Note: the PDK is modified. The flow below ran on ASAP7 with modified .lib files, in which the cells' delays, pin capacitances and power were randomly rescaled. The results are therefore not those of the original ASAP7. The other PDK files (.lef, .gds, wire RC) are unchanged.

==> src/rtl/note_sched_pkg.sv <==
// rtl/note_sched_pkg.sv - note scheduler state encoding, note word layout and tick rate
package note_sched_pkg;

    localparam int TICK_HZ  = 1000;

    localparam int FREQ_LSB = 0;
    localparam int FREQ_MSB = 11;
    localparam int DUR_LSB  = 12;
    localparam int DUR_MSB  = 27;
    localparam int FREQ_W   = FREQ_MSB - FREQ_LSB + 1;
    localparam int DUR_W    = DUR_MSB - DUR_LSB + 1;
    localparam int ENTRY_W  = DUR_MSB + 1;

    typedef enum logic [1:0] {
        ST_IDLE = 2'd0,
        ST_LOAD = 2'd1,
        ST_PLAY = 2'd2,
        ST_GAP  = 2'd3
    } state_e;

endpackage

==> src/rtl/note_scheduler_if.sv <==
// rtl/note_scheduler_if.sv - CPU-side note queue write port and status
interface note_sched_if #(
    parameter int DEPTH = 8
);
    logic                   wr_en;
    logic [31:0]            wr_data;
    logic                   stop;
    logic                   wr_ready;
    logic [$clog2(DEPTH):0] count;
    logic                   overflow;

    modport master (
        output wr_en, wr_data, stop,
        input  wr_ready, count, overflow
    );

    modport slave (
        input  wr_en, wr_data, stop,
        output wr_ready, count, overflow
    );
endinterface

==> src/rtl/note_fifo.sv <==
// rtl/note_fifo.sv - synchronous note queue with flush; head word visible combinationally
module note_fifo
    import note_sched_pkg::*;
#(
    parameter int DEPTH = 8,
    parameter int WIDTH = ENTRY_W
) (
    input  logic                   clk,
    input  logic                   rst_n,
    input  logic                   flush,
    input  logic                   push,
    input  logic                   pop,
    input  logic [WIDTH-1:0]       din,
    output logic [WIDTH-1:0]       dout,
    output logic                   full,
    output logic                   empty,
    output logic [$clog2(DEPTH):0] count
);
    localparam int AW = $clog2(DEPTH);
    localparam int CW = AW + 1;

    logic [WIDTH-1:0] mem_q [DEPTH];
    logic [WIDTH-1:0] mem_d [DEPTH];
    logic [AW-1:0]    wr_ptr_q, wr_ptr_d;
    logic [AW-1:0]    rd_ptr_q, rd_ptr_d;
    logic [CW-1:0]    count_q, count_d;
    logic             do_push, do_pop;

    assign full    = (count_q == CW'(DEPTH));
    assign empty   = (count_q == '0);
    assign count   = count_q;
    assign dout    = mem_q[rd_ptr_q];
    assign do_push = push & ~full;
    assign do_pop  = pop & ~empty;

    always_comb begin
        mem_d    = mem_q;
        wr_ptr_d = wr_ptr_q;
        rd_ptr_d = rd_ptr_q;
        count_d  = count_q;
        if (flush) begin
            wr_ptr_d = '0;
            rd_ptr_d = '0;
            count_d  = '0;
        end else begin
            if (do_push) begin
                mem_d[wr_ptr_q] = din;
                wr_ptr_d        = wr_ptr_q + AW'(1);
            end
            if (do_pop) begin
                rd_ptr_d = rd_ptr_q + AW'(1);
            end
            count_d = count_q + CW'(do_push) - CW'(do_pop);
        end
    end

    always_ff @(posedge clk) begin
        mem_q <= mem_d;
    end

    always_ff @(posedge clk or negedge rst_n) begin
        if (!rst_n) begin
            wr_ptr_q <= '0;
            rd_ptr_q <= '0;
            count_q  <= '0;
        end else begin
            wr_ptr_q <= wr_ptr_d;
            rd_ptr_q <= rd_ptr_d;
            count_q  <= count_d;
        end
    end

endmodule

==> src/rtl/note_scheduler.sv <==
// rtl/note_scheduler.sv - timed note playback from a queue; GAP silence built when NOTE_SCHED_GAP_EN is defined
module note_scheduler
    import note_sched_pkg::*;
#(
    parameter int CLK_HZ = 50000000,
    parameter int DEPTH  = 8,
    parameter int GAP_MS = 20
) (
    input  logic               clock,
    input  logic               reset,
    note_sched_if.slave        bus,
    output logic               busy,
    output logic [FREQ_W-1:0]  tone_freq,
    output logic               note_done
);
    localparam int TICK_DIV = CLK_HZ / TICK_HZ;
    localparam int PW       = (TICK_DIV > 1) ? $clog2(TICK_DIV) : 1;
    localparam int CW       = $clog2(DEPTH) + 1;
    localparam logic [PW-1:0] PRESC_LAST = PW'(TICK_DIV - 1);

    state_e             state_q, state_d;
    logic [PW-1:0]      presc_q, presc_d;
    logic [DUR_W-1:0]   ms_q, ms_d;
    logic [FREQ_W-1:0]  tone_q, tone_d;
    logic               done_q, done_d;
    logic               ovf_q, ovf_d;

    logic               push, pop;
    logic               fifo_full, fifo_empty;
    logic [CW-1:0]      fifo_count;
    logic [ENTRY_W-1:0] head;
    logic [FREQ_W-1:0]  head_freq;
    logic [DUR_W-1:0]   head_dur;
    logic               more_next;
    logic               tick;
    logic               unused_bits;

    assign unused_bits = ^bus.wr_data[31:ENTRY_W];

    note_fifo #(
        .DEPTH (DEPTH),
        .WIDTH (ENTRY_W)
    ) u_fifo (
        .clk   (clock),
        .rst_n (reset),
        .flush (bus.stop),
        .push  (push),
        .pop   (pop),
        .din   (bus.wr_data[ENTRY_W-1:0]),
        .dout  (head),
        .full  (fifo_full),
        .empty (fifo_empty),
        .count (fifo_count)
    );

    assign head_freq = head[FREQ_MSB:FREQ_LSB];
    assign head_dur  = head[DUR_MSB:DUR_LSB];
    assign push      = bus.wr_en & ~fifo_full & ~bus.stop;
    assign pop       = (state_q == ST_LOAD) & ~bus.stop;
    assign tick      = (presc_q == PRESC_LAST);

    // Queue occupancy after this edge, so a write landing now is seen immediately
    assign more_next = push | (pop ? (fifo_count > CW'(1)) : ~fifo_empty);

    assign bus.wr_ready = ~fifo_full;
    assign bus.count    = fifo_count;
    assign bus.overflow = ovf_q;
    assign busy         = (state_q != ST_IDLE);
    assign tone_freq    = tone_q;
    assign note_done    = done_q;

`ifndef NOTE_SCHED_GAP_EN
    logic unused_gap;
    assign unused_gap = (GAP_MS != 0);
`endif

    always_comb begin
        state_d = state_q;
        presc_d = presc_q;
        ms_d    = ms_q;
        tone_d  = tone_q;
        done_d  = 1'b0;
        ovf_d   = ovf_q | (bus.wr_en & fifo_full);
        if (bus.stop) begin
            state_d = ST_IDLE;
            presc_d = '0;
            ms_d    = '0;
            tone_d  = '0;
            ovf_d   = 1'b0;
        end else begin
            case (state_q)
                ST_IDLE: begin
                    if (more_next) state_d = ST_LOAD;
                end
                ST_LOAD: begin
                    if (head_dur != '0) begin
                        state_d = ST_PLAY;
                        presc_d = '0;
                        ms_d    = head_dur;
                        tone_d  = head_freq;
                    end else begin
                        done_d  = 1'b1;
                        state_d = more_next ? ST_LOAD : ST_IDLE;
                    end
                end
                ST_PLAY: begin
                    if (tick) begin
                        presc_d = '0;
                        if (ms_q == DUR_W'(1)) begin
                            done_d = 1'b1;
                            tone_d = '0;
`ifdef NOTE_SCHED_GAP_EN
                            if (GAP_MS > 0) begin
                                state_d = ST_GAP;
                                ms_d    = DUR_W'(GAP_MS);
                            end else begin
                                state_d = more_next ? ST_LOAD : ST_IDLE;
                            end
`else
                            state_d = more_next ? ST_LOAD : ST_IDLE;
`endif
                        end else begin
                            ms_d = ms_q - DUR_W'(1);
                        end
                    end else begin
                        presc_d = presc_q + PW'(1);
                    end
                end
`ifdef NOTE_SCHED_GAP_EN
                ST_GAP: begin
                    if (tick) begin
                        presc_d = '0;
                        if (ms_q == DUR_W'(1)) begin
                            state_d = more_next ? ST_LOAD : ST_IDLE;
                        end else begin
                            ms_d = ms_q - DUR_W'(1);
                        end
                    end else begin
                        presc_d = presc_q + PW'(1);
                    end
                end
`endif
                default: state_d = ST_IDLE;
            endcase
        end
    end

    always_ff @(posedge clock or negedge reset) begin
        if (!reset) begin
            state_q <= ST_IDLE;
            presc_q <= '0;
            ms_q    <= '0;
            tone_q  <= '0;
            done_q  <= 1'b0;
            ovf_q   <= 1'b0;
        end else begin
            state_q <= state_d;
            presc_q <= presc_d;
            ms_q    <= ms_d;
            tone_q  <= tone_d;
            done_q  <= done_d;
            ovf_q   <= ovf_d;
        end
    end

endmodule

==> src/flat_wrapper.sv <==
// flat-port wrapper written by rule: the top's interface ports become plain ports
module note_scheduler_flat import note_sched_pkg::*;
#(
    parameter int CLK_HZ = 50000000,
    parameter int DEPTH  = 8,
    parameter int GAP_MS = 20
)
  (clock, reset, busy, tone_freq, note_done, bus_wr_en, bus_wr_data, bus_stop, bus_wr_ready, bus_count, bus_overflow);
  note_sched_if #(.DEPTH(DEPTH)) bus_i ();
  input  logic clock;
  input  logic reset;
  output logic busy;
  output logic [FREQ_W-1:0] tone_freq;
  output logic note_done;
  input wire logic [$bits(bus_i.wr_en)-1:0] bus_wr_en;
  input wire logic [$bits(bus_i.wr_data)-1:0] bus_wr_data;
  input wire logic [$bits(bus_i.stop)-1:0] bus_stop;
  output wire logic [$bits(bus_i.wr_ready)-1:0] bus_wr_ready;
  output wire logic [$bits(bus_i.count)-1:0] bus_count;
  output wire logic [$bits(bus_i.overflow)-1:0] bus_overflow;
  assign bus_i.wr_en = bus_wr_en;
  assign bus_i.wr_data = bus_wr_data;
  assign bus_i.stop = bus_stop;
  assign bus_wr_ready = bus_i.wr_ready;
  assign bus_count = bus_i.count;
  assign bus_overflow = bus_i.overflow;
  note_scheduler #(.CLK_HZ(CLK_HZ), .DEPTH(DEPTH), .GAP_MS(GAP_MS)) u_core (.clock(clock), .reset(reset), .bus(bus_i), .busy(busy), .tone_freq(tone_freq), .note_done(note_done));
endmodule
==> config.mk <==
export PLATFORM = asap7
export DESIGN_NAME = note_scheduler_flat
export DESIGN_NICKNAME = d
export VERILOG_FILES = /design/src/rtl/note_sched_pkg.sv /design/src/rtl/note_scheduler_if.sv /design/src/rtl/note_fifo.sv /design/src/rtl/note_scheduler.sv /design/src/flat_wrapper.sv
export SDC_FILE = /design/constraint.sdc
export NUM_CORES = 1
export LEC_CHECK = 0
export CAP_MARGIN = 20
export CORE_AREA = 1.2 1.2 14.5 27.8
export CORNER = WC
export CTS_BUF_LIST = BUFx16f_ASAP7_75t_R
export CTS_CLUSTER_DIAMETER = 25
export CTS_CLUSTER_SIZE = 28
export DETAILED_ROUTE_END_ITERATION = 12
export DIE_AREA = 0 0 15.7 29
export DONT_BUFFER_PORTS = 1
export GPL_TIMING_DRIVEN = 0
export PLACE_DENSITY = 0.74
export SYNTH_ARGS = -nofsm -noshare
export SYNTH_HDL_FRONTEND = slang
export SYNTH_SLANG_ARGS = --single-unit
export WC_NLDM_LIB_FILES = /design/modified/asap7sc7p5t_AO_RVT_SS_nldm_211120.lib /design/modified/asap7sc7p5t_INVBUF_RVT_SS_nldm_220122.lib /design/modified/asap7sc7p5t_OA_RVT_SS_nldm_211120.lib /design/modified/asap7sc7p5t_SIMPLE_RVT_SS_nldm_211120.lib /design/modified/asap7sc7p5t_SEQ_RVT_SS_nldm_220123.lib
==> constraint.sdc <==
# times in ps, capacitances in fF
create_clock -name clock -period 430 [get_ports clock]
set_input_delay 0 -clock clock [delete_from_list [all_inputs] [get_ports clock]]
set_output_delay 0 -clock clock [all_outputs]
set_load 5 [all_outputs]
==> asap7_excerpts/config.mk <==
# Some lines of asap7/config.mk
# The design's config.mk overrides what is set with ?=.
export DONT_USE_CELLS          = *x1p*_ASAP7* *xp*_ASAP7*
export DONT_USE_CELLS          += SDF* ICG*
export PLACE_DENSITY ?= 0.60
export MIN_ROUTING_LAYER       ?= M2
export MIN_CLK_ROUTING_LAYER   ?= M4
export MAX_ROUTING_LAYER       ?= M7
==> asap7_excerpts/tech.lef <==
# Some lines of asap7/lef/asap7_tech_1x_201209.lef
LAYER M2
  TYPE ROUTING ;
  DIRECTION HORIZONTAL ;
  WIDTH 0.018 ;
  PITCH 0.045 0.036 ;
END M2
LAYER M3
  TYPE ROUTING ;
  DIRECTION VERTICAL ;
  PITCH 0.036 ;
  WIDTH 0.018 ;
END M3
LAYER M4
  TYPE ROUTING ;
  DIRECTION HORIZONTAL ;
  PITCH 0.048 ;
  WIDTH 0.024 ;
END M4
LAYER M5
  TYPE ROUTING ;
  DIRECTION VERTICAL ;
  PITCH 0.048 ;
  WIDTH 0.024 ;
END M5
LAYER M6
  TYPE ROUTING ;
  DIRECTION HORIZONTAL ;
  PITCH 0.064 ;
  WIDTH 0.032 ;
END M6
LAYER M7
  TYPE ROUTING ;
  DIRECTION VERTICAL ;
  PITCH 0.064 ;
  WIDTH 0.032 ;
  TYPE ROUTING ;
  DIRECTION VERTICAL ;
END M7
# Some lines of asap7/lef/asap7sc7p5t_28_R_1x_220121a.lef
SITE asap7sc7p5t
  CLASS CORE ;
  SIZE 0.054 BY 0.270 ;
END asap7sc7p5t
==> asap7_excerpts/setRC.tcl <==
# Some lines of asap7/setRC.tcl
# Resistance in kohm and capacitance in fF, per um of wire. Final timing uses extracted values instead.
set_layer_rc -layer M2 -resistance 4.62311E-02 -capacitance 1.84542E-01
set_layer_rc -layer M3 -resistance 3.63251E-02 -capacitance 1.53955E-01
set_layer_rc -layer M4 -resistance 2.03083E-02 -capacitance 1.89434E-01
set_layer_rc -layer M5 -resistance 1.93005E-02 -capacitance 1.71593E-01
set_layer_rc -layer M6 -resistance 1.18619E-02 -capacitance 1.76146E-01
set_layer_rc -layer M7 -resistance 1.25311E-02 -capacitance 1.47030E-01
set_wire_rc -signal -resistance 3.23151E-02 -capacitance 1.73323E-01
set_wire_rc -clock -resistance 5.13971E-02 -capacitance 1.44549E-01
==> asap7_excerpts/modified/cells.lib <==
/* Modified .lib (not the original ASAP7 values) */
/* Excerpt of the modified library that the flow read. It holds, for a selection of cell families,
   the type with the most instances after synthesis (run 1). It also covers part of the worst setup
   path after layout (run 1). Some of that path's arcs have their delay table, with only the index
   points near the path's slews and loads. Of an arc's conditions, only those that set its delay on
   the path are kept. Further tables are examples, with their first few index points only. All files
   have the units and conditions of the first. Everything else is left out. */
/* /design/modified/asap7sc7p5t_AO_RVT_SS_nldm_211120.lib (modified) */
library (asap7sc7p5t_AO_RVT_SS_nldm_211120) {
  delay_model : table_lookup;
  capacitive_load_unit (1,ff);
  leakage_power_unit : "1pW";
  time_unit : "1ps";
  voltage_unit : "1V";
  nom_voltage : 0.63;
  lu_table_template (delay_template_7x7_x1) {
    variable_1 : input_net_transition;
    variable_2 : total_output_net_capacitance;
  }
  power_lut_template (power_template_7x7_x1) {
    variable_1 : input_transition_time;
    variable_2 : total_output_net_capacitance;
  }
  cell (AO21x1_ASAP7_75t_R) {
    area : 0.08748;
    leakage_power () {
      value : 1611.53;
    }
    pin (Y) {
      direction : output;
      function : "(A1 * A2) + (B)";
      timing () {
        related_pin : "A1";
        timing_sense : positive_unate;
        timing_type : combinational;
        cell_rise (delay_template_7x7_x1) {
          index_1 ("5, 10");
          index_2 ("0.72, 1.44");
          values ( \
            "24.2851, 29.4528", \
            "25.5278, 30.6986" \
          );
        }
      }
      internal_power () {
        related_pin : "B";
        when : "(!A1 * !A2)";
        rise_power (power_template_7x7_x1) {
          index_1 ("5, 10, 20");
          index_2 ("0.72, 1.44");
          values ( \
            "0.0899985, 0.0929508", \
            "0.0873915, 0.0904581", \
            "0.0825983, 0.0853117" \
          );
        }
      }
    }
    pin (A1) {
      direction : input;
      capacitance : 0.499071;
    }
    pin (A2) {
      direction : input;
      capacitance : 0.512404;
    }
    pin (B) {
      direction : input;
      capacitance : 0.513267;
    }
  }
}
/* /design/modified/asap7sc7p5t_INVBUF_RVT_SS_nldm_220122.lib (modified) */
library (asap7sc7p5t_INVBUF_RVT_SS_nldm_211120) {
  lu_table_template (delay_template_7x7_x1) {
    variable_1 : input_net_transition;
    variable_2 : total_output_net_capacitance;
  }
  cell (BUFx2_ASAP7_75t_R) {
    area : 0.0729;
    leakage_power () {
      value : 2074.49;
    }
    pin (Y) {
      direction : output;
      function : "A";
    }
    pin (A) {
      direction : input;
      capacitance : 0.460915;
    }
  }
  cell (BUFx6f_ASAP7_75t_R) {
    area : 0.1458;
    pin (Y) {
      direction : output;
      function : "A";
      timing () {
        related_pin : "A";
        timing_sense : positive_unate;
        timing_type : combinational;
        cell_fall (delay_template_7x7_x1) {
          index_1 ("40, 80");
          index_2 ("2.88, 5.76, 11.52, 23.04");
          values ( \
            "23.9115, 26.1945, 29.9572, 36.63", \
            "30.6999, 33.1545, 37.1417, 43.9685" \
          );
        }
      }
    }
    pin (A) {
      direction : input;
      capacitance : 1.01851;
    }
  }
  cell (INVx1_ASAP7_75t_R) {
    area : 0.04374;
    leakage_power () {
      value : 820.303;
    }
    pin (Y) {
      direction : output;
      function : "!A";
      timing () {
        related_pin : "A";
        timing_sense : negative_unate;
        timing_type : combinational;
        cell_rise (delay_template_7x7_x1) {
          index_1 ("5, 10, 20");
          index_2 ("0.72, 1.44, 2.88");
          values ( \
            "7.2533, 10.675, 17.4315", \
            "8.54502, 11.9903, 18.7545", \
            "11.1033, 14.621, 21.4004" \
          );
        }
      }
    }
    pin (A) {
      direction : input;
      capacitance : 0.497739;
    }
  }
}
/* /design/modified/asap7sc7p5t_OA_RVT_SS_nldm_211120.lib (modified) */
library (asap7sc7p5t_OA_RVT_SS_nldm_211120) {
  lu_table_template (delay_template_7x7_x1) {
    variable_1 : input_net_transition;
    variable_2 : total_output_net_capacitance;
  }
  cell (OA211x2_ASAP7_75t_R) {
    area : 0.11664;
    leakage_power () {
      value : 2581.43;
    }
    pin (Y) {
      direction : output;
      function : "(A1 * B * C) + (A2 * B * C)";
    }
    pin (A1) {
      direction : input;
      capacitance : 0.352964;
    }
    pin (A2) {
      direction : input;
      capacitance : 0.375494;
    }
    pin (B) {
      direction : input;
      capacitance : 0.284655;
    }
    pin (C) {
      direction : input;
      capacitance : 0.292622;
    }
  }
  cell (OA22x2_ASAP7_75t_R) {
    area : 0.1458;
    pin (Y) {
      direction : output;
      function : "(A1 * B1) + (A1 * B2) + (A2 * B1) + (A2 * B2)";
      timing () {
        related_pin : "A1";
        timing_sense : positive_unate;
        timing_type : combinational;
        when : "(!A2 * B1 * !B2)";
        cell_rise (delay_template_7x7_x1) {
          index_1 ("10, 20, 40");
          index_2 ("1.44, 2.88");
          values ( \
            "23.5256, 27.6811", \
            "25.9384, 30.0853", \
            "30.8589, 34.9289" \
          );
        }
      }
    }
    pin (A1) {
      direction : input;
      capacitance : 0.394297;
    }
    pin (A2) {
      direction : input;
      capacitance : 0.424054;
    }
    pin (B1) {
      direction : input;
      capacitance : 0.359385;
    }
    pin (B2) {
      direction : input;
      capacitance : 0.400405;
    }
  }
}
/* /design/modified/asap7sc7p5t_SIMPLE_RVT_SS_nldm_211120.lib (modified) */
library (asap7sc7p5t_SIMPLE_RVT_SS_nldm_211120) {
  lu_table_template (delay_template_7x7_x1) {
    variable_1 : input_net_transition;
    variable_2 : total_output_net_capacitance;
  }
  power_lut_template (power_template_7x7_x1) {
    variable_1 : input_transition_time;
    variable_2 : total_output_net_capacitance;
  }
  cell (AND2x2_ASAP7_75t_R) {
    area : 0.08748;
    leakage_power () {
      value : 1987.44;
    }
    pin (Y) {
      direction : output;
      function : "(A * B)";
    }
    pin (A) {
      direction : input;
      capacitance : 0.420646;
    }
    pin (B) {
      direction : input;
      capacitance : 0.460965;
    }
  }
  cell (AND4x2_ASAP7_75t_R) {
    area : 0.11664;
    pin (Y) {
      direction : output;
      function : "(A * B * C * D)";
      timing () {
        related_pin : "D";
        timing_sense : positive_unate;
        timing_type : combinational;
        cell_rise (delay_template_7x7_x1) {
          index_1 ("10, 20, 40");
          index_2 ("2.88, 5.76, 11.52");
          values ( \
            "51.0643, 61.19, 78.5101", \
            "52.6771, 62.8273, 80.1386", \
            "55.5469, 65.6655, 82.9814" \
          );
        }
      }
    }
    pin (A) {
      direction : input;
      capacitance : 0.518803;
    }
    pin (B) {
      direction : input;
      capacitance : 0.479536;
    }
    pin (C) {
      direction : input;
      capacitance : 0.476125;
    }
    pin (D) {
      direction : input;
      capacitance : 0.492738;
    }
  }
  cell (FAx1_ASAP7_75t_R) {
    area : 0.20412;
    leakage_power () {
      value : 2098.07;
    }
    pin (CON) {
      direction : output;
      function : "(!A * !B) + (!A * !CI) + (!B * !CI)";
      timing () {
        related_pin : "A";
        timing_sense : negative_unate;
        timing_type : combinational;
        cell_rise (delay_template_7x7_x1) {
          index_1 ("5, 10, 20");
          index_2 ("0.72, 1.44, 2.88");
          values ( \
            "24.09, 31.7966, 47.0804", \
            "25.4972, 33.2274, 48.5478", \
            "27.9828, 35.7405, 51.0465" \
          );
        }
      }
    }
    pin (SN) {
      direction : output;
      function : "(A * B * !CI) + (A * !B * CI) + (!A * B * CI) + (!A * !B * !CI)";
    }
    pin (A) {
      direction : input;
      capacitance : 1.53009;
    }
    pin (B) {
      direction : input;
      capacitance : 1.67419;
    }
    pin (CI) {
      direction : input;
      capacitance : 1.27045;
    }
  }
  cell (NAND2x1_ASAP7_75t_R) {
    area : 0.08748;
    leakage_power () {
      value : 1468.66;
    }
    pin (Y) {
      direction : output;
      function : "(!A) + (!B)";
    }
    pin (A) {
      direction : input;
      capacitance : 1.08213;
    }
    pin (B) {
      direction : input;
      capacitance : 1.0816;
    }
  }
  cell (NAND2x2_ASAP7_75t_R) {
    area : 0.1458;
    pin (Y) {
      direction : output;
      function : "(!A) + (!B)";
      timing () {
        related_pin : "B";
        timing_sense : negative_unate;
        timing_type : combinational;
        cell_rise (delay_template_7x7_x1) {
          index_1 ("5, 10, 20, 40");
          index_2 ("2.88, 5.76, 11.52");
          values ( \
            "13.9712, 21.5245, 36.3928", \
            "15.3503, 22.8533, 37.7685", \
            "17.9968, 25.6766, 40.6291", \
            "23.662, 31.5878, 46.4559" \
          );
        }
      }
    }
    pin (A) {
      direction : input;
      capacitance : 2.09573;
    }
    pin (B) {
      direction : input;
      capacitance : 2.23581;
    }
  }
  cell (NOR2x1_ASAP7_75t_R) {
    area : 0.08748;
    leakage_power () {
      value : 2042.32;
    }
    pin (Y) {
      direction : output;
      function : "(!A * !B)";
      timing () {
        related_pin : "A";
        timing_sense : negative_unate;
        timing_type : combinational;
        cell_rise (delay_template_7x7_x1) {
          index_1 ("5, 10, 20");
          index_2 ("0.72, 1.44, 2.88");
          values ( \
            "8.64571, 11.5288, 17.232", \
            "9.65762, 12.5621, 18.2887", \
            "11.4094, 14.3355, 20.097" \
          );
        }
      }
      internal_power () {
        related_pin : "B";
        rise_power (power_template_7x7_x1) {
          index_1 ("5, 10");
          index_2 ("0.72, 1.44");
          values ( \
            "0.300826, 0.305204", \
            "0.29276, 0.298012" \
          );
        }
      }
    }
    pin (A) {
      direction : input;
      capacitance : 0.911999;
    }
    pin (B) {
      direction : input;
      capacitance : 0.926984;
    }
  }
  cell (OR3x1_ASAP7_75t_R) {
    area : 0.08748;
    leakage_power () {
      value : 1333.93;
    }
    pin (Y) {
      direction : output;
      function : "(A) + (B) + (C)";
      timing () {
        related_pin : "A";
        timing_sense : positive_unate;
        timing_type : combinational;
        cell_rise (delay_template_7x7_x1) {
          index_1 ("10, 20, 40");
          index_2 ("0.72, 1.44");
          values ( \
            "16.7968, 20.7175", \
            "19.5811, 23.481", \
            "23.8882, 27.8191" \
          );
        }
      }
    }
    pin (A) {
      direction : input;
      capacitance : 0.637048;
    }
    pin (B) {
      direction : input;
      capacitance : 0.592647;
    }
    pin (C) {
      direction : input;
      capacitance : 0.593252;
    }
  }
  cell (TIEHIx1_ASAP7_75t_R) {
    area : 0.04374;
    leakage_power () {
      value : 1.03824;
    }
    pin (H) {
      direction : output;
      function : "1";
    }
  }
  cell (XNOR2x2_ASAP7_75t_R) {
    area : 0.16038;
    leakage_power () {
      value : 4034.35;
    }
    pin (Y) {
      direction : output;
      function : "(A * B) + (!A * !B)";
      timing () {
        related_pin : "A";
        timing_sense : positive_unate;
        timing_type : combinational;
        when : "B";
        cell_rise (delay_template_7x7_x1) {
          index_1 ("5, 10");
          index_2 ("1.44, 2.88, 5.76");
          values ( \
            "25.1362, 29.7751, 37.7903", \
            "26.1794, 30.8199, 38.8359" \
          );
        }
      }
    }
    pin (A) {
      direction : input;
      capacitance : 0.694687;
    }
    pin (B) {
      direction : input;
      capacitance : 0.661269;
    }
  }
}
/* /design/modified/asap7sc7p5t_SEQ_RVT_SS_nldm_220123.lib (modified) */
library (asap7sc7p5t_SEQ_RVT_SS_nldm_220123) {
  lu_table_template (delay_template_7x7) {
    variable_1 : input_net_transition;
    variable_2 : total_output_net_capacitance;
  }
  power_lut_template (passive_power_template_7x1) {
    variable_1 : input_transition_time;
  }
  cell (DFFASRHQNx1_ASAP7_75t_R) {
    area : 0.37908;
    pin (QN) {
      direction : output;
      function : "IQN";
      timing () {
        related_pin : "CLK";
        timing_sense : non_unate;
        timing_type : rising_edge;
        cell_fall (delay_template_7x7) {
          index_1 ("10, 20");
          index_2 ("1.44, 2.88");
          values ( \
            "70.4947, 81.4275", \
            "73.3269, 84.2634" \
          );
        }
      }
    }
    pin (CLK) {
      direction : input;
      capacitance : 0.416623;
    }
    pin (D) {
      direction : input;
      capacitance : 0.506699;
    }
    pin (RESETN) {
      direction : input;
      capacitance : 0.675864;
    }
    pin (SETN) {
      direction : input;
      capacitance : 0.985354;
    }
    ff (IQN,IQNN) {
      clear : "!SETN";
      clocked_on : "CLK";
      next_state : "!D";
      preset : "!RESETN";
    }
  }
  cell (DFFHQNx1_ASAP7_75t_R) {
    area : 0.2916;
    leakage_power () {
      value : 2518.59;
    }
    pin (QN) {
      direction : output;
      function : "IQN";
    }
    pin (CLK) {
      direction : input;
      capacitance : 0.428772;
      internal_power () {
        when : "(!D * !QN)";
        fall_power (passive_power_template_7x1) {
          index_1 ("5, 10");
          values ( \
            "0.604745, 0.601927" \
          );
        }
      }
    }
    pin (D) {
      direction : input;
      capacitance : 0.503737;
    }
    ff (IQN,IQNN) {
      clocked_on : "CLK";
      next_state : "!D";
    }
  }
}
Results with the modified .lib:
# Yosys cells after proc, flatten, opt, wreduce, memory -nomap -nowiden
# Index checks and enable logic that the tools add are counted.
# totals
reg_bits,282
word_cells,102
# op_classes
addsub,6
magnitude_cmp,4
eq_ne,10
muxes,39
n_bitwise,13
n_reduce_logical,13
# ops
operator,count
224-bit bitwise mux,1
16-bit two-way mux,7
28-bit binary-select mux with 3-bit select,1
28-bit demux with 3-bit select,1
28-bit two-way mux,3
16-bit one-hot mux with 2 select lines,2
12-bit two-way mux,4
12-bit one-hot mux with 2 select lines,1
16-bit by 1-bit adder with 16-bit output (second input constant),1
16-bit by 1-bit equality test with 1-bit output (second input constant),1
16-bit equality test (second input constant),1
16-bit nonzero test,1
16-bit by 1-bit subtractor with 16-bit output (second input constant),1
3-bit two-way mux,4
2-bit two-way mux,5
3-bit by 2-bit != test with 1-bit output (second input constant),3
4-bit >= comparator (second input constant),2
3-bit inverter with 4-bit output,2
4-bit AND reduction,2
1-bit two-way mux,7
3-bit by 1-bit adder with 3-bit output (second input constant),2
1-bit bitwise AND,6
3-bit != test (second input constant),2
2-bit one-hot mux with 3 select lines,1
18 further kinds,24

# Logic depth before layout (Yosys ltp)
# Gate-level depths: netlist (run 1).
# depth
ltp_word,10
mapped_depth,13

# By module
# A second synthesis (run 1) with hierarchy kept.
# unflattened
hier_cells,1660
hier_area_um2,211.527
# by_module_without_submodules
module,n_inst,cells_each,area_each_um2
note_fifo,1,1348,168.938
note_scheduler,1,312,42.588

# Worst setup path before layout (run 1)
# OpenSTA, ideal clock, no wires.
# synth_timing
path_kind,reg-to-reg
from,register u_core.presc_q[0]
to,register u_core.presc_q[14]
t_arrival_ps,461.1
required_time_ps,403.7
setup_slack_ps,-57.5
stages_incl_launch_ff,10
n_path_buf,0
cell_sequence,DFFASRHQNx1 > OR4x1 > OR3x1 > OR2x2 > OR3x1 > OR3x1 > OR4x1 > OAI21x1 > AO21x1 > AND3x2
# synth_via
elab_chain_cells,4
word_cells_on_any_way,5
classes_between,1 x add/sub; 1 x eq/ne; 3 x mux
# synth_rtl
item,line_no,text
start: declaration,note_scheduler.sv:22,"logic [PW-1:0] presc_q, presc_d;"
start signal: assignment,note_scheduler.sv:158,presc_q <= presc_d;
16-bit by 1-bit adder with 16-bit output or 16-bit equality test (tied branches),"note_scheduler.sv:126, note_scheduler.sv:60",
16-bit two-way mux *,note_scheduler.sv:107,if (tick) begin
16-bit one-hot mux with 2 select lines *,note_scheduler.sv:91,case (state_q)
16-bit two-way mux *,note_scheduler.sv:84,if (bus.stop) begin
# Every way passes the cells marked *; elsewhere a longest branch is shown, timed or not.
# A chain may end at the register's enable or synchronous reset.

# Worst setup path in the final report (run 1)
# layout_timing
from,register u_core.u_fifo.rd_ptr_q[0]
to,register u_core.ms_q[0]
# layout_via
elab_chain_cells,7
word_cells_on_any_way,10
classes_between,1 x eq/ne; 6 x mux; 1 x bitwise; 2 x reduce/logical
# layout_rtl
item,line_no,text
start: declaration,note_fifo.sv:25,"logic [AW-1:0] rd_ptr_q, rd_ptr_d;"
start signal: assignment,note_fifo.sv:68,rd_ptr_q <= rd_ptr_d;
3-bit inverter with 4-bit output (not written as such) *,note_fifo.sv:32,assign dout = mem_q[rd_ptr_q];
28-bit binary-select mux with 3-bit select *,note_fifo.sv:32,
28-bit two-way mux (not written as such) * (2 in series),note_fifo.sv:32,
16-bit nonzero test or 16-bit two-way mux (tied branches),note_scheduler.sv:96,if (head_dur != '0) begin
3-bit != test (no line) or 16-bit one-hot mux with 2 select lines (tied branches),--,
4-bit AND reduction (no line) or 16-bit two-way mux (tied branches),--,
end signal: assignment,note_scheduler.sv:159,ms_q <= ms_d;
end: declaration,note_scheduler.sv:23,"logic [DUR_W-1:0] ms_q, ms_d;"
# Every way passes the cells marked *; elsewhere a longest branch is shown, timed or not. The select of a mux whose other input is x is not followed.

# Use of the excerpt's cells after synthesis (run 1)
# synth_cells_by_type
cell,count,area_um2
AO21x1,329,28.781
NOR2x1,228,19.945
DFFHQNx1,224,65.318
BUFx2,114,8.311
INVx1,110,4.811
AND2x2,78,6.823
NAND2x1,78,6.823
OA211x2,70,8.165
DFFASRHQNx1,58,21.987
OR3x1,29,2.537
OA22x2,17,2.479
XNOR2x2,10,1.604
FAx1,1,0.204
TIEHIx1,1,0.044
types not in the excerpt (17),177,18.604
all cells,1524,196.436

# Cell delays on the worst setup path of the routed design (run 1)
# Loads are pin plus wire capacitance. Wire resistance can move a delay away from a plain table lookup.
# layout_launch
path_kind,reg-to-reg
launch_clock_arrival_ps,62.0
# layout_arcs
cell,arc,edge_in_out,wire_delay_in_ps,input_transition_ps,load_fF,cell_delay_ps
DFFASRHQNx1,CLK -> QN,rise -> fall,0.0,18.5,2.62,81.7
BUFx6f,A -> Y,fall -> fall,0.4,44.7,11.46,28.9
BUFx12f,A -> Y,fall -> fall,4.1,23.5,8.80,21.1
BUFx12f,A -> Y,fall -> fall,1.2,11.8,6.72,17.2
NAND2x2,B -> Y,fall -> rise,2.5,12.4,4.93,20.7
OA22x2,A1 -> Y,rise -> rise,1.9,39.8,0.74,28.8
OA211x2,C -> Y,rise -> rise,0.1,10.3,1.65,29.6
AND4x1,D -> Y,rise -> rise,0.2,17.0,0.65,37.9
AND4x2,D -> Y,rise -> rise,0.1,18.1,4.31,56.9
BUFx3,A -> Y,rise -> rise,0.9,40.9,1.38,22.7
BUFx3,A -> Y,rise -> rise,0.1,9.5,1.14,15.0
BUFx6f,A -> Y,rise -> rise,0.1,8.1,2.03,13.8
OA21x2,A2 -> Y,rise -> rise,0.2,7.5,2.63,24.9
AND2x2,A -> Y,rise -> rise,0.2,20.6,0.78,25.1
OR3x1,A -> Y,rise -> rise,0.1,11.6,0.58,16.5
# layout_capture
t_arrival_ps,514.6
required_time_ps,468.5
setup_slack_ps,-46.1

Results with the modified .lib:
==> impl_metrics.ini, run 1 <==
[synth]
yosysTopAreaCell = DFFHQNx1
synth_area_leaders = DFFHQNx1 (33%), AO21x1 (15%), DFFASRHQNx1 (11%)
synth_flop_cell = DFFHQNx1
synth_comb_area_leader = compound AO/OA/AOI/OAI gates
seq_area_frac_synth_pct = 44.44
syn-cell-area_um2 = 196.4
avgSynthCellArea_um2 = 0.1289
synth.most_common_cell = AO21x1
synth_seq_cells = 282
synth_cell_types = 31
synthCells = 1524
synth_compound_area_share_pct = 24.83
synth_top_cell_area_share_pct = 33.25
synthAdderAreaFrac_pct = 0.1039
synthTopCellsByCount = AO21x1 (329), NOR2x1 (228), DFFHQNx1 (224)
yosysWarnings = 1
synth_xor_area_share_pct = 0.8164
synth-async-reset-ratio_pct = 20.57
synth_simple_gate_area_share_pct = 23.02

[route]
routed_wl_um = 5041
antenna_left = 0
vias = 14450
drc = 0
dr_wl_m3_um = 2904
dr.max_layer_used = M7
wl_m2_um = 1524
vias_per_cell = 7.365
drt_iter0_markers = 357
drtPass1Iterations = 4
wl_m4_um = 424
wire_per_inst_um = 2.569

[sta]
period_needed_ps = 476.1
max_slew.worst_pin.slew_ps = 107.0
slew_headroom_pct = 66.55
worst_slack_ps = -46.13
period_share_pct = 110.7
fin_skew_ps = 7.676
slew_violations = 0
rsz0062_at_grt = yes
timing.fmax_mhz = 2100
setup_tns_ps = -1677
hold_viol_final = 0
finalSetupViolCount = 46

[die]
die_area_um2 = 455.3
initial_core_util_pct = 56.69
io_pins = 56
core_um2 = 346.5
die_x_um = 15.70
fp.dieH_um = 29
rows = 97

[cts]
cts_tree = done
clock-root-buffer = BUFx16f
clkTransAtPathRegs_ps = 19
cts_num_sinks = 282
ctsHtreeMaxLevel = 1
cts_buffer_depth = 3
clk_latency_ps = 65
numCtsBuffers = 14

[worst_setup_path]
arrival_ps = 515
critPathTopFamily = simple AND/OR/NAND/NOR gates
crit_fanout = 6
r2r-end = u_core.ms_q[0]
ff2ff_path_depth = 14
slowest_delay_ps = 82
worst-path-buf-inv = 6
crit_path_start_kind = flop
timing.rr.start = u_core.u_fifo.rd_ptr_q[0]
crit_slowest_cell = DFFASRHQNx1
crit_type = reg -> reg
required_ps = 468
worst_setup_path_end_kind = flop
rrSetupSlack_ps = -46
crit_chain = BUFx6f, BUFx12f, BUFx12f, NAND2x2, OA22x2, OA211x2, AND4x1, AND4x2, BUFx3, BUFx3, BUFx6f, OA21x2, AND2x2, OR3x1

[placed_design]
portBuffers = 0
gp_congestion = 0.5892
dp_hpwl_um = 3429

[power]
finalPower_uw = 3077
pwr_density_cell_nw_per_um2 = 13510
leakage_uw = 2.881
ir_worst_vdd_v = 0.004307

[cells_and_area]
n_antenna_cell = 0
postLayoutCoreUtil_pct = 65.74
syn2layout_area_growth_pct = 15.95
fin_nets = 1801
drive_above_1_share_pct = 30.77

[run]
maxCapViolCount = 0

[global_routing]
grt_first_pass_wirelength_um = 7489
grt_pass1_vias = 13530
grt_max_degree = 59
grt_usage_pct = 13.22
grt_remaining_overflow = 0

[min_path]
hold_path.class = in -> async

[outcome]
violations = setup timing
status = finished with violations
==> how the worst max path moves through the flow <==
stage,start,cells past startpoint,end,slack (ps)
2_1_floorplan,u_core.presc_q[0],9,u_core.presc_q[13],-50
3_3_place_gp,u_core.u_fifo.rd_ptr_q[1],13,u_core.presc_q[1],-82
3_5_place_dp,u_core.u_fifo.rd_ptr_q[1],13,u_core.presc_q[1],-83
4_1_cts,u_core.u_fifo.rd_ptr_q[0],14,u_core.presc_q[1],-41
5_1_grt,u_core.u_fifo.rd_ptr_q[0],13,u_core.tone_freq[9],-49
6_report,u_core.u_fifo.rd_ptr_q[0],14,u_core.ms_q[0],-46
==> layout make-up <==
type | count | area, um2
Sequential cell | 282 | 87.31
Clock inverter | 5 | 0.7290
Clock buffer | 15 | 4.811
Tie cell | 58 | 2.537
Timing Repair Buffer | 176 | 14.99
Multi-Input combinational cell | 1015 | 96.40
Tap cell | 194 | 5.657
Buffer | 106 | 10.24
Inverter | 111 | 5.103
Fill cell | 1859 | 118.7
==> placed cells by master, fill, tap and decap left out, drive strengths merged <==
cell type,netlist,routed
OR2,22,22
AO221,1,1
DFFHQN,224,224
NOR3,1,1
OA211,70,70
CKINVDC,0,1
OA21,30,30
OR3,29,29
AND2,78,78
NAND3,3,3
BUF,115,297
AO21,329,329
OAI22,10,10
AO32,3,3
TIEHI,1,58
DFFASRHQN,58,58
OR4,3,3
OA22,17,17
FA,1,1
AND5,5,5
AO22,2,2
AND4,26,26
XNOR2,10,10
INV,111,115
NAND2,78,78
OAI21,25,25
AND3,34,34
AOI21,10,10
NOR2,228,228
==> state kept, by name, indices dropped and copies added, names as in the netlist <==
register                cells
u_core.tone_freq           12
u_core.note_done            1
u_core.state_q              2
u_core.ms_q                16
u_core.u_fifo.rd_ptr_q      3
u_core.presc_q             16
u_core.u_fifo.mem_q       224
u_core.bus.overflow         1
u_core.u_fifo.wr_ptr_q      3
u_core.u_fifo.count         4
==> kinds of logic (layout without fill, tap and decap cells) <==
logic type | Yosys count | count (layout)
AND/OR/NAND/NOR | 507 | 507
other | 1 | 58
flip-flops | 282 | 282
XOR/XNOR | 10 | 10
AO/OA/AOI/OAI | 497 | 497
buffers and inverters | 226 | 413
adder cells (fa/ha/maj) | 1 | 1
==> per-layer routing <==
layer | GRT usage, % | vias to the layer above
M1 | - | 5511
M2 | 25.13 | 7969
M3 | 32.72 | 849
M4 | 1.644 | 110
M5 | 3.522 | 6
M6 | 0 | 6
M7 | 0 | -
==> power by group <==
group          switching, uW  leakage [uW]  internal [uW]
Combinational            509          2.09            771
Clock                    200         0.127            227
Sequential               130         0.666           1240
Total                    839          2.88           2230
==> tightest hold or removal path: cells and delay by family <==
kind | cells | cell delay, ps
buffers and inverters | 5 | 94
==> per-stage QoR <==
step | hold WS (ps) | instance area [um2] | std cells | setup slack, ps
final | 0.8444 | 227.8 | 1962 | -46.13
after global placement | -19.98 | 205.7 | 1775 | -81.96
after detailed placement | -19.78 | 205.7 | 1775 | -83.35
after global routing | 2.703 | 227.8 | 1962 | -49.06
after CTS | 0.1464 | 226.8 | 1959 | -41.01
after floorplan | -21.75 | 200.0 | 1581 | -50.08
==> repair_timing <==
item / CTS / global route
setup buffers: 43 / 9
gates cloned: 6 / 0
hold buffers: 118 / 1
setup endpoints to repair: 148 / 154
pin swaps: 34 / 26
hold endpoints to repair: 294 / 1
No activity file was read; power rests on OpenSTA's default activity.
==> run 2, diff against run 1 <==
Settings changed: CTS_BUF_LIST BUFx16f_ASAP7_75t_R to not set.
Results with the modified .lib:
==> run 2 against run 1 <==
  * The flow still finishes with violations (setup timing)
  * Die area did not move
  * Core utilization grew 0.16 points
  * Hold slack gained 1.7 ps
  * Count of clock-buffer cells in the layout is 4 higher
  * Clock power is 4.7% lower
  * Routed wire length increased by 0.14%
  * Maximum frequency is 1.7% lower
  * Cell area rose by 0.25%
  * First-iteration DRC count grew 8.1%
  * Setup slack got worse by 8.3 ps
  * Largest power group unchanged
==> impl_metrics.ini, run 2 (same netlist as run 1, synthesis figures left out) <==
[cells_and_area]
n_antenna_cell = 0
largestRegisters = u_core.u_fifo.mem_q x224, u_core.ms_q x16, u_core.presc_q x16
largest_register_ffs = 224
final_cell_mix = AO21x1 (329), NOR2x1 (228), DFFHQNx1 (224)
fin_nets = 1830
syn2layout_area_growth_pct = 16.24
drive_above_1_share_pct = 31.89
final_area_um2 = 228.3
regMostFlops = u_core.u_fifo.mem_q
layout_commonest_cell = AO21x1

[global_routing]
grt_usage_pct = 13.15
grt_first_pass_wirelength_um = 7460
grt_max_degree = 59
grt_remaining_overflow = 0
grt_pass1_vias = 13550

[sta]
slew_violations = 0
period_share_pct = 112.7
slew_headroom_pct = 66.05
worst_slack_ps = -54.40
period_needed_ps = 484.4
finalSetupViolCount = 46
fin_skew_ps = 10.02
rsz0062_at_grt = yes
timing.fmax_mhz = 2064
max_slew.worst_pin.slew_ps = 108.7
hold_viol_final = 0
setup_tns_ps = -1844

[route]
vias_per_cell = 7.384
routed_wl_um = 5048
wl_m4_um = 413
drc = 0
antenna_left = 0
dr_wl_m3_um = 2939
wire_per_inst_um = 2.535
wl_m2_um = 1534
vias = 14700
drtPass1Iterations = 4
drt_iter0_markers = 386

[die]
die_area_um2 = 455.3
io_pins = 56
rows = 97
core_um2 = 346.5
die_x_um = 15.70
fp.dieH_um = 29
initial_core_util_pct = 56.69

[worst_setup_path]
r2r-end = u_core.tone_freq[6]
crit_type = reg -> reg
crit_chain = BUFx6f, BUFx12f, BUFx6f, OA211x2, INVx1, OA211x2, AND4x1, AND4x2, OAI21x1, NAND2x1, BUFx3, AO21x1
crit_fanout = 10
timing.rr.start = u_core.u_fifo.rd_ptr_q[0]
crit_path_start_kind = flop
worst_setup_path_end_kind = flop
slowest_delay_ps = 82
required_ps = 477
rrSetupSlack_ps = -54
ff2ff_path_depth = 12
arrival_ps = 532
crit_slowest_cell = DFFASRHQNx1

[outcome]
status = finished with violations
violations = setup timing

[cts]
ctsHtreeMaxLevel = 1
numCtsBuffers = 14
clk_latency_ps = 79
clock-root-buffer = BUFx8
cts_buffer_depth = 3
cts_tree = done
cts_num_sinks = 282
clkTransAtPathRegs_ps = 19

[placed_design]
dpl_cell_area_um2 = 205.7
portBuffers = 0
gp_congestion = 0.5892
dp_hpwl_um = 3429

[power]
finalPower_uw = 3039
leakage_uw = 2.864
ir_worst_vdd_v = 0.004253
pwr_density_cell_nw_per_um2 = 13310

[run]
maxCapViolCount = 0

[min_path]
worstHoldStart = bus_wr_data[27]
min_path_cells = 4
hold_path.class = in -> reg
holdPathEnd = u_core.u_fifo.mem_q[223]
run 2: changes by cell type in the layout (fill, tap and decap cells not counted), moves of 2 or more:
cell / before / now
BUFx8: 2 / 5
BUFx4f: 4 / 7
INVx2: 4 / 2
BUFx12f: 9 / 5
INVx1: 108 / 106
BUFx6f: 24 / 17
BUFx16f: 15 / 12
BUFx2: 186 / 223
BUFx3: 57 / 61
run 2: cell type report:
cell class,instances,area (um2)
sequential,282,87.31
multi-input combinational,1015,96.33
timing repair buffer,198,15.54
buffer,113,10.72
tap,194,5.657
clock buffer,19,4.666
clock inverter,1,0.5540
tie,58,2.537
fill,1869,118.2
inverter,111,5.030
run 2: metal layers:
| metal | global-route usage, % | vias to the layer above | part of all wire, % |
|---|---|---|---|
| M7 | 0 | - | 0 |
| M6 | 0 | 0 | 0 |
| M5 | 3.106 | 0 | 3.2 |
| M4 | 1.454 | 99 | 8.2 |
| M3 | 33.02 | 841 | 58 |
| M2 | 24.93 | 8193 | 30 |
| M1 | - | 5569 | - |
run 2: where the power goes:
part,internal [uW],switching [uW]
Sequential,1240,129
Combinational,755,507
Clock,210,198
run 2: worst max path at each step:
stage	from	end	slack (ps)	cells past startpoint
final	u_core.u_fifo.rd_ptr_q[0]	u_core.tone_freq[6]	-54	12
after global routing	u_core.u_fifo.rd_ptr_q[0]	u_core.tone_freq[9]	-55	12
after CTS	u_core.u_fifo.rd_ptr_q[0]	u_core.tone_freq[6]	-44	12
after detailed placement	u_core.u_fifo.rd_ptr_q[1]	u_core.presc_q[1]	-83	13
after global placement	u_core.u_fifo.rd_ptr_q[1]	u_core.presc_q[1]	-82	13
after floorplan	u_core.presc_q[0]	u_core.presc_q[13]	-50	9
run 2: critical path: cells and delay by family (launching register included):
family,cells,cell delay [ps]
DFF,1,82
buffers and inverters,5,104
and+or+nand+nor,3,126
AOI/OAI and AO/OA,4,129
run 2: per-stage QoR:
stage	instances	hold slack (ps)	utilization, %	setup WS, ps
finish	1991	2.519	65.90	-54.40
CTS	1978	0.1510	65.40	-44.14
global placement	1775	-19.98	59.36	-81.96
floorplan	1581	-21.75	-	-50.08
detailed placement	1775	-19.78	59.36	-83.35
global route	1991	0.6176	65.90	-55.18
run 2: what timing repair did:
action,in CTS,in global routing
endpoints found under the setup margin,149,155
cloned,3,3
setup buffers,31,11
hold buffers,150,0
endpoints found under the hold margin,305,0
pin swaps,25,22
==> run 3, diff against run 2 <==
Settings changed: CORE_AREA 1.2 1.2 14.5 27.8 to 1 1 14.3 27.6, DIE_AREA 0 0 15.7 29 to 0 0 15.3 28.6, GPL_TIMING_DRIVEN 0 to not set.
Results with the modified .lib:
==> run 3 against run 2 <==
  * The flow still finishes with violations (setup timing)
  * Largest cell class unchanged
  * Maximum frequency grew 4.2%
  * Critical endpoint is now u_core.tone_freq[7]
  * Via count shrank 3.7%
  * Hold slack lost 0.31 ps
  * Core utilization shrank 0.96 points
  * Count of clock-buffer cells in the layout grew 2
  * Clock skew shrank 2.0 ps
  * Sequential share of layout area grew 0.17 points
  * Flip-flop and latch count is the same
==> impl_metrics.ini, run 3 (same netlist as run 1, synthesis figures left out) <==
[sta]
slew_violations = 0
slew_headroom_pct = 23.98
hold_viol_final = 0
setup_tns_ps = -995.3
hold_ws_ps = 2.211
timing.fmax_mhz = 2151
period_needed_ps = 464.9
rsz0062_at_grt = yes
fin_skew_ps = 7.990
finalSetupViolCount = 45
worst_slack_ps = -34.93
period_share_pct = 108.1
max_slew.worst_pin.slew_ps = 243.3

[worst_setup_path]
worst_setup_path_end_kind = flop
crit_type = reg -> reg
rrSetupSlack_ps = -35
crit_slowest_cell = DFFASRHQNx1
required_ps = 477
crit_fanout = 18
timing.rr.start = u_core.u_fifo.rd_ptr_q[0]
r2r-end = u_core.tone_freq[7]
crit_path_start_kind = flop
arrival_ps = 512
ff2ff_path_depth = 13
crit_chain = BUFx6f, BUFx12f, AND2x2, AO21x1, OA22x2, OA211x2, AND4x1, AND4x2, OAI21x1, BUFx6f, BUFx12f, AND4x1, AO21x1
slowest_delay_ps = 77

[cells_and_area]
stdcell_count = 1969
fin_nets = 1804
syn2layout_area_growth_pct = 15.73
final_cell_mix = AO21x1 (329), NOR2x1 (228), DFFHQNx1 (224)
largest_register_ffs = 224
largestRegisters = u_core.u_fifo.mem_q x224, u_core.ms_q x16, u_core.presc_q x16
n_antenna_cell = 0
drive_above_1_share_pct = 30.68
layout_commonest_cell = AO21x1
regMostFlops = u_core.u_fifo.mem_q

[power]
finalPower_uw = 3033
swShare_pct = 26.62
pwr-share-comb_pct = 41.4
leakage_uw = 2.836
p_clk_share_pct = 13.4
switching_power_uw = 807.4
ir_worst_vdd_v = 0.004115
sequentialPowerShare_pct = 45.1
pwr_density_cell_nw_per_um2 = 13340
p_int_uw = 2223

[cts]
cts_tree = done
cts_buffer_depth = 3
numCtsBuffers = 14
cts_num_sinks = 282
ctsHtreeMaxLevel = 1
clk_latency_ps = 75
clkTransAtPathRegs_ps = 20
clock-root-buffer = BUFx8

[placed_design]
gp_congestion = 0.5813
dp_cells = 1757
portBuffers = 0
dp_hpwl_um = 2705

[die]
die_x_um = 15.30
die_area_um2 = 437.6
fp.dieH_um = 28.60
rows = 98
core_um2 = 350.1
initial_core_util_pct = 56.11
io_pins = 56

[min_path]
holdPathEnd = u_core.u_fifo.mem_q[69]
hold_path.class = in -> reg
worstHoldStart = bus_wr_data[13]
min_path_cells = 4

[run]
maxCapViolCount = 0

[route]
routed_wl_um = 4172
vias = 14160
antenna_left = 0
vias_per_cell = 7.192
drtPass1Iterations = 4
drc = 0
wire_per_inst_um = 2.119
drt_iter0_markers = 309

[global_routing]
grt_pass1_vias = 13020
grt_remaining_overflow = 0
grt_max_degree = 76
grt_usage_pct = 11.50
grt_first_pass_wirelength_um = 6572

[outcome]
violations = setup timing
status = finished with violations
==> run 3: changes by cell type in the layout (fill, tap and decap cells not counted), sizes merged <==
cell,before,now
AND2,78,79
BUF,330,305
==> run 3: layer usage <==
layer	global-route usage (%)	up-vias	routed length [um]
M4	1.722	38	398
M3	25.29	817	2193
M5	1.781	0	58
M6	0	0	0
M1	-	5520	-
M7	0	-	0
M2	26.87	7786	1522
==> run 3: how the worst max path moves through the flow <==
stage / startpoint / to / slack (ps)
after floorplan: u_core.presc_q[0] / u_core.presc_q[13] / -50
after global placement: u_core.u_fifo.rd_ptr_q[1] / u_core.presc_q[15] / -25
after detailed placement: u_core.u_fifo.rd_ptr_q[2] / u_core.presc_q[15] / -31
after CTS: u_core.u_fifo.rd_ptr_q[0] / u_core.presc_q[15] / -28
after global routing: u_core.u_fifo.rd_ptr_q[0] / u_core.tone_freq[8] / -45
final: u_core.u_fifo.rd_ptr_q[0] / u_core.tone_freq[7] / -35
==> run 3: cell type report <==
| cell class | count | area (um2) |
|---|---|---|
| clock buffers | 21 | 4.811 |
| tie cells | 58 | 2.537 |
| inverters | 111 | 4.986 |
| well taps | 196 | 5.715 |
| repair buffers | 284 | 25.09 |
| clock inverters | 1 | 0.5540 |
| fillers | 1767 | 122.7 |
| flip-flops and latches | 282 | 87.31 |
| multi-input cells | 1016 | 96.33 |
==> run 3: what timing repair did <==
item / in CTS / in global routing
setup buffers: 13 / 1
pin swaps: 8 / 8
gates cloned: 4 / 0
setup endpoints to repair: 44 / 46
hold endpoints to repair: 317 / 0
hold buffers: 172 / 0
==> run 3: power groups by stage <==
stage	clock [uW]	sequential, uW	combinational [uW]
floorplan	0	1370	984
global placement	0	1390	1130
detailed placement	0	1390	1140
CTS	409	1370	1240
global route	426	1380	1310
finish	407	1370	1260
==> run 3: worst max-delay path: cells and delay by family (launching register included) <==
kind	cells	cell delay, ps
DFF	1	77
AOI/OAI and AO/OA	5	146
and+or+nand+nor	4	117
buffers and inverters	4	88
==> run 3: stage by stage <==
step                setup slack, ps  utilization [%]  cell area (um2)
floorplan                    -50.08                -            200.0
global placement             -24.64            58.94            206.3
detailed placement           -31.40            58.94            206.3
CTS                          -28.12            64.81            226.9
global route                 -45.38            64.94            227.3
finish                       -34.93            64.94            227.3
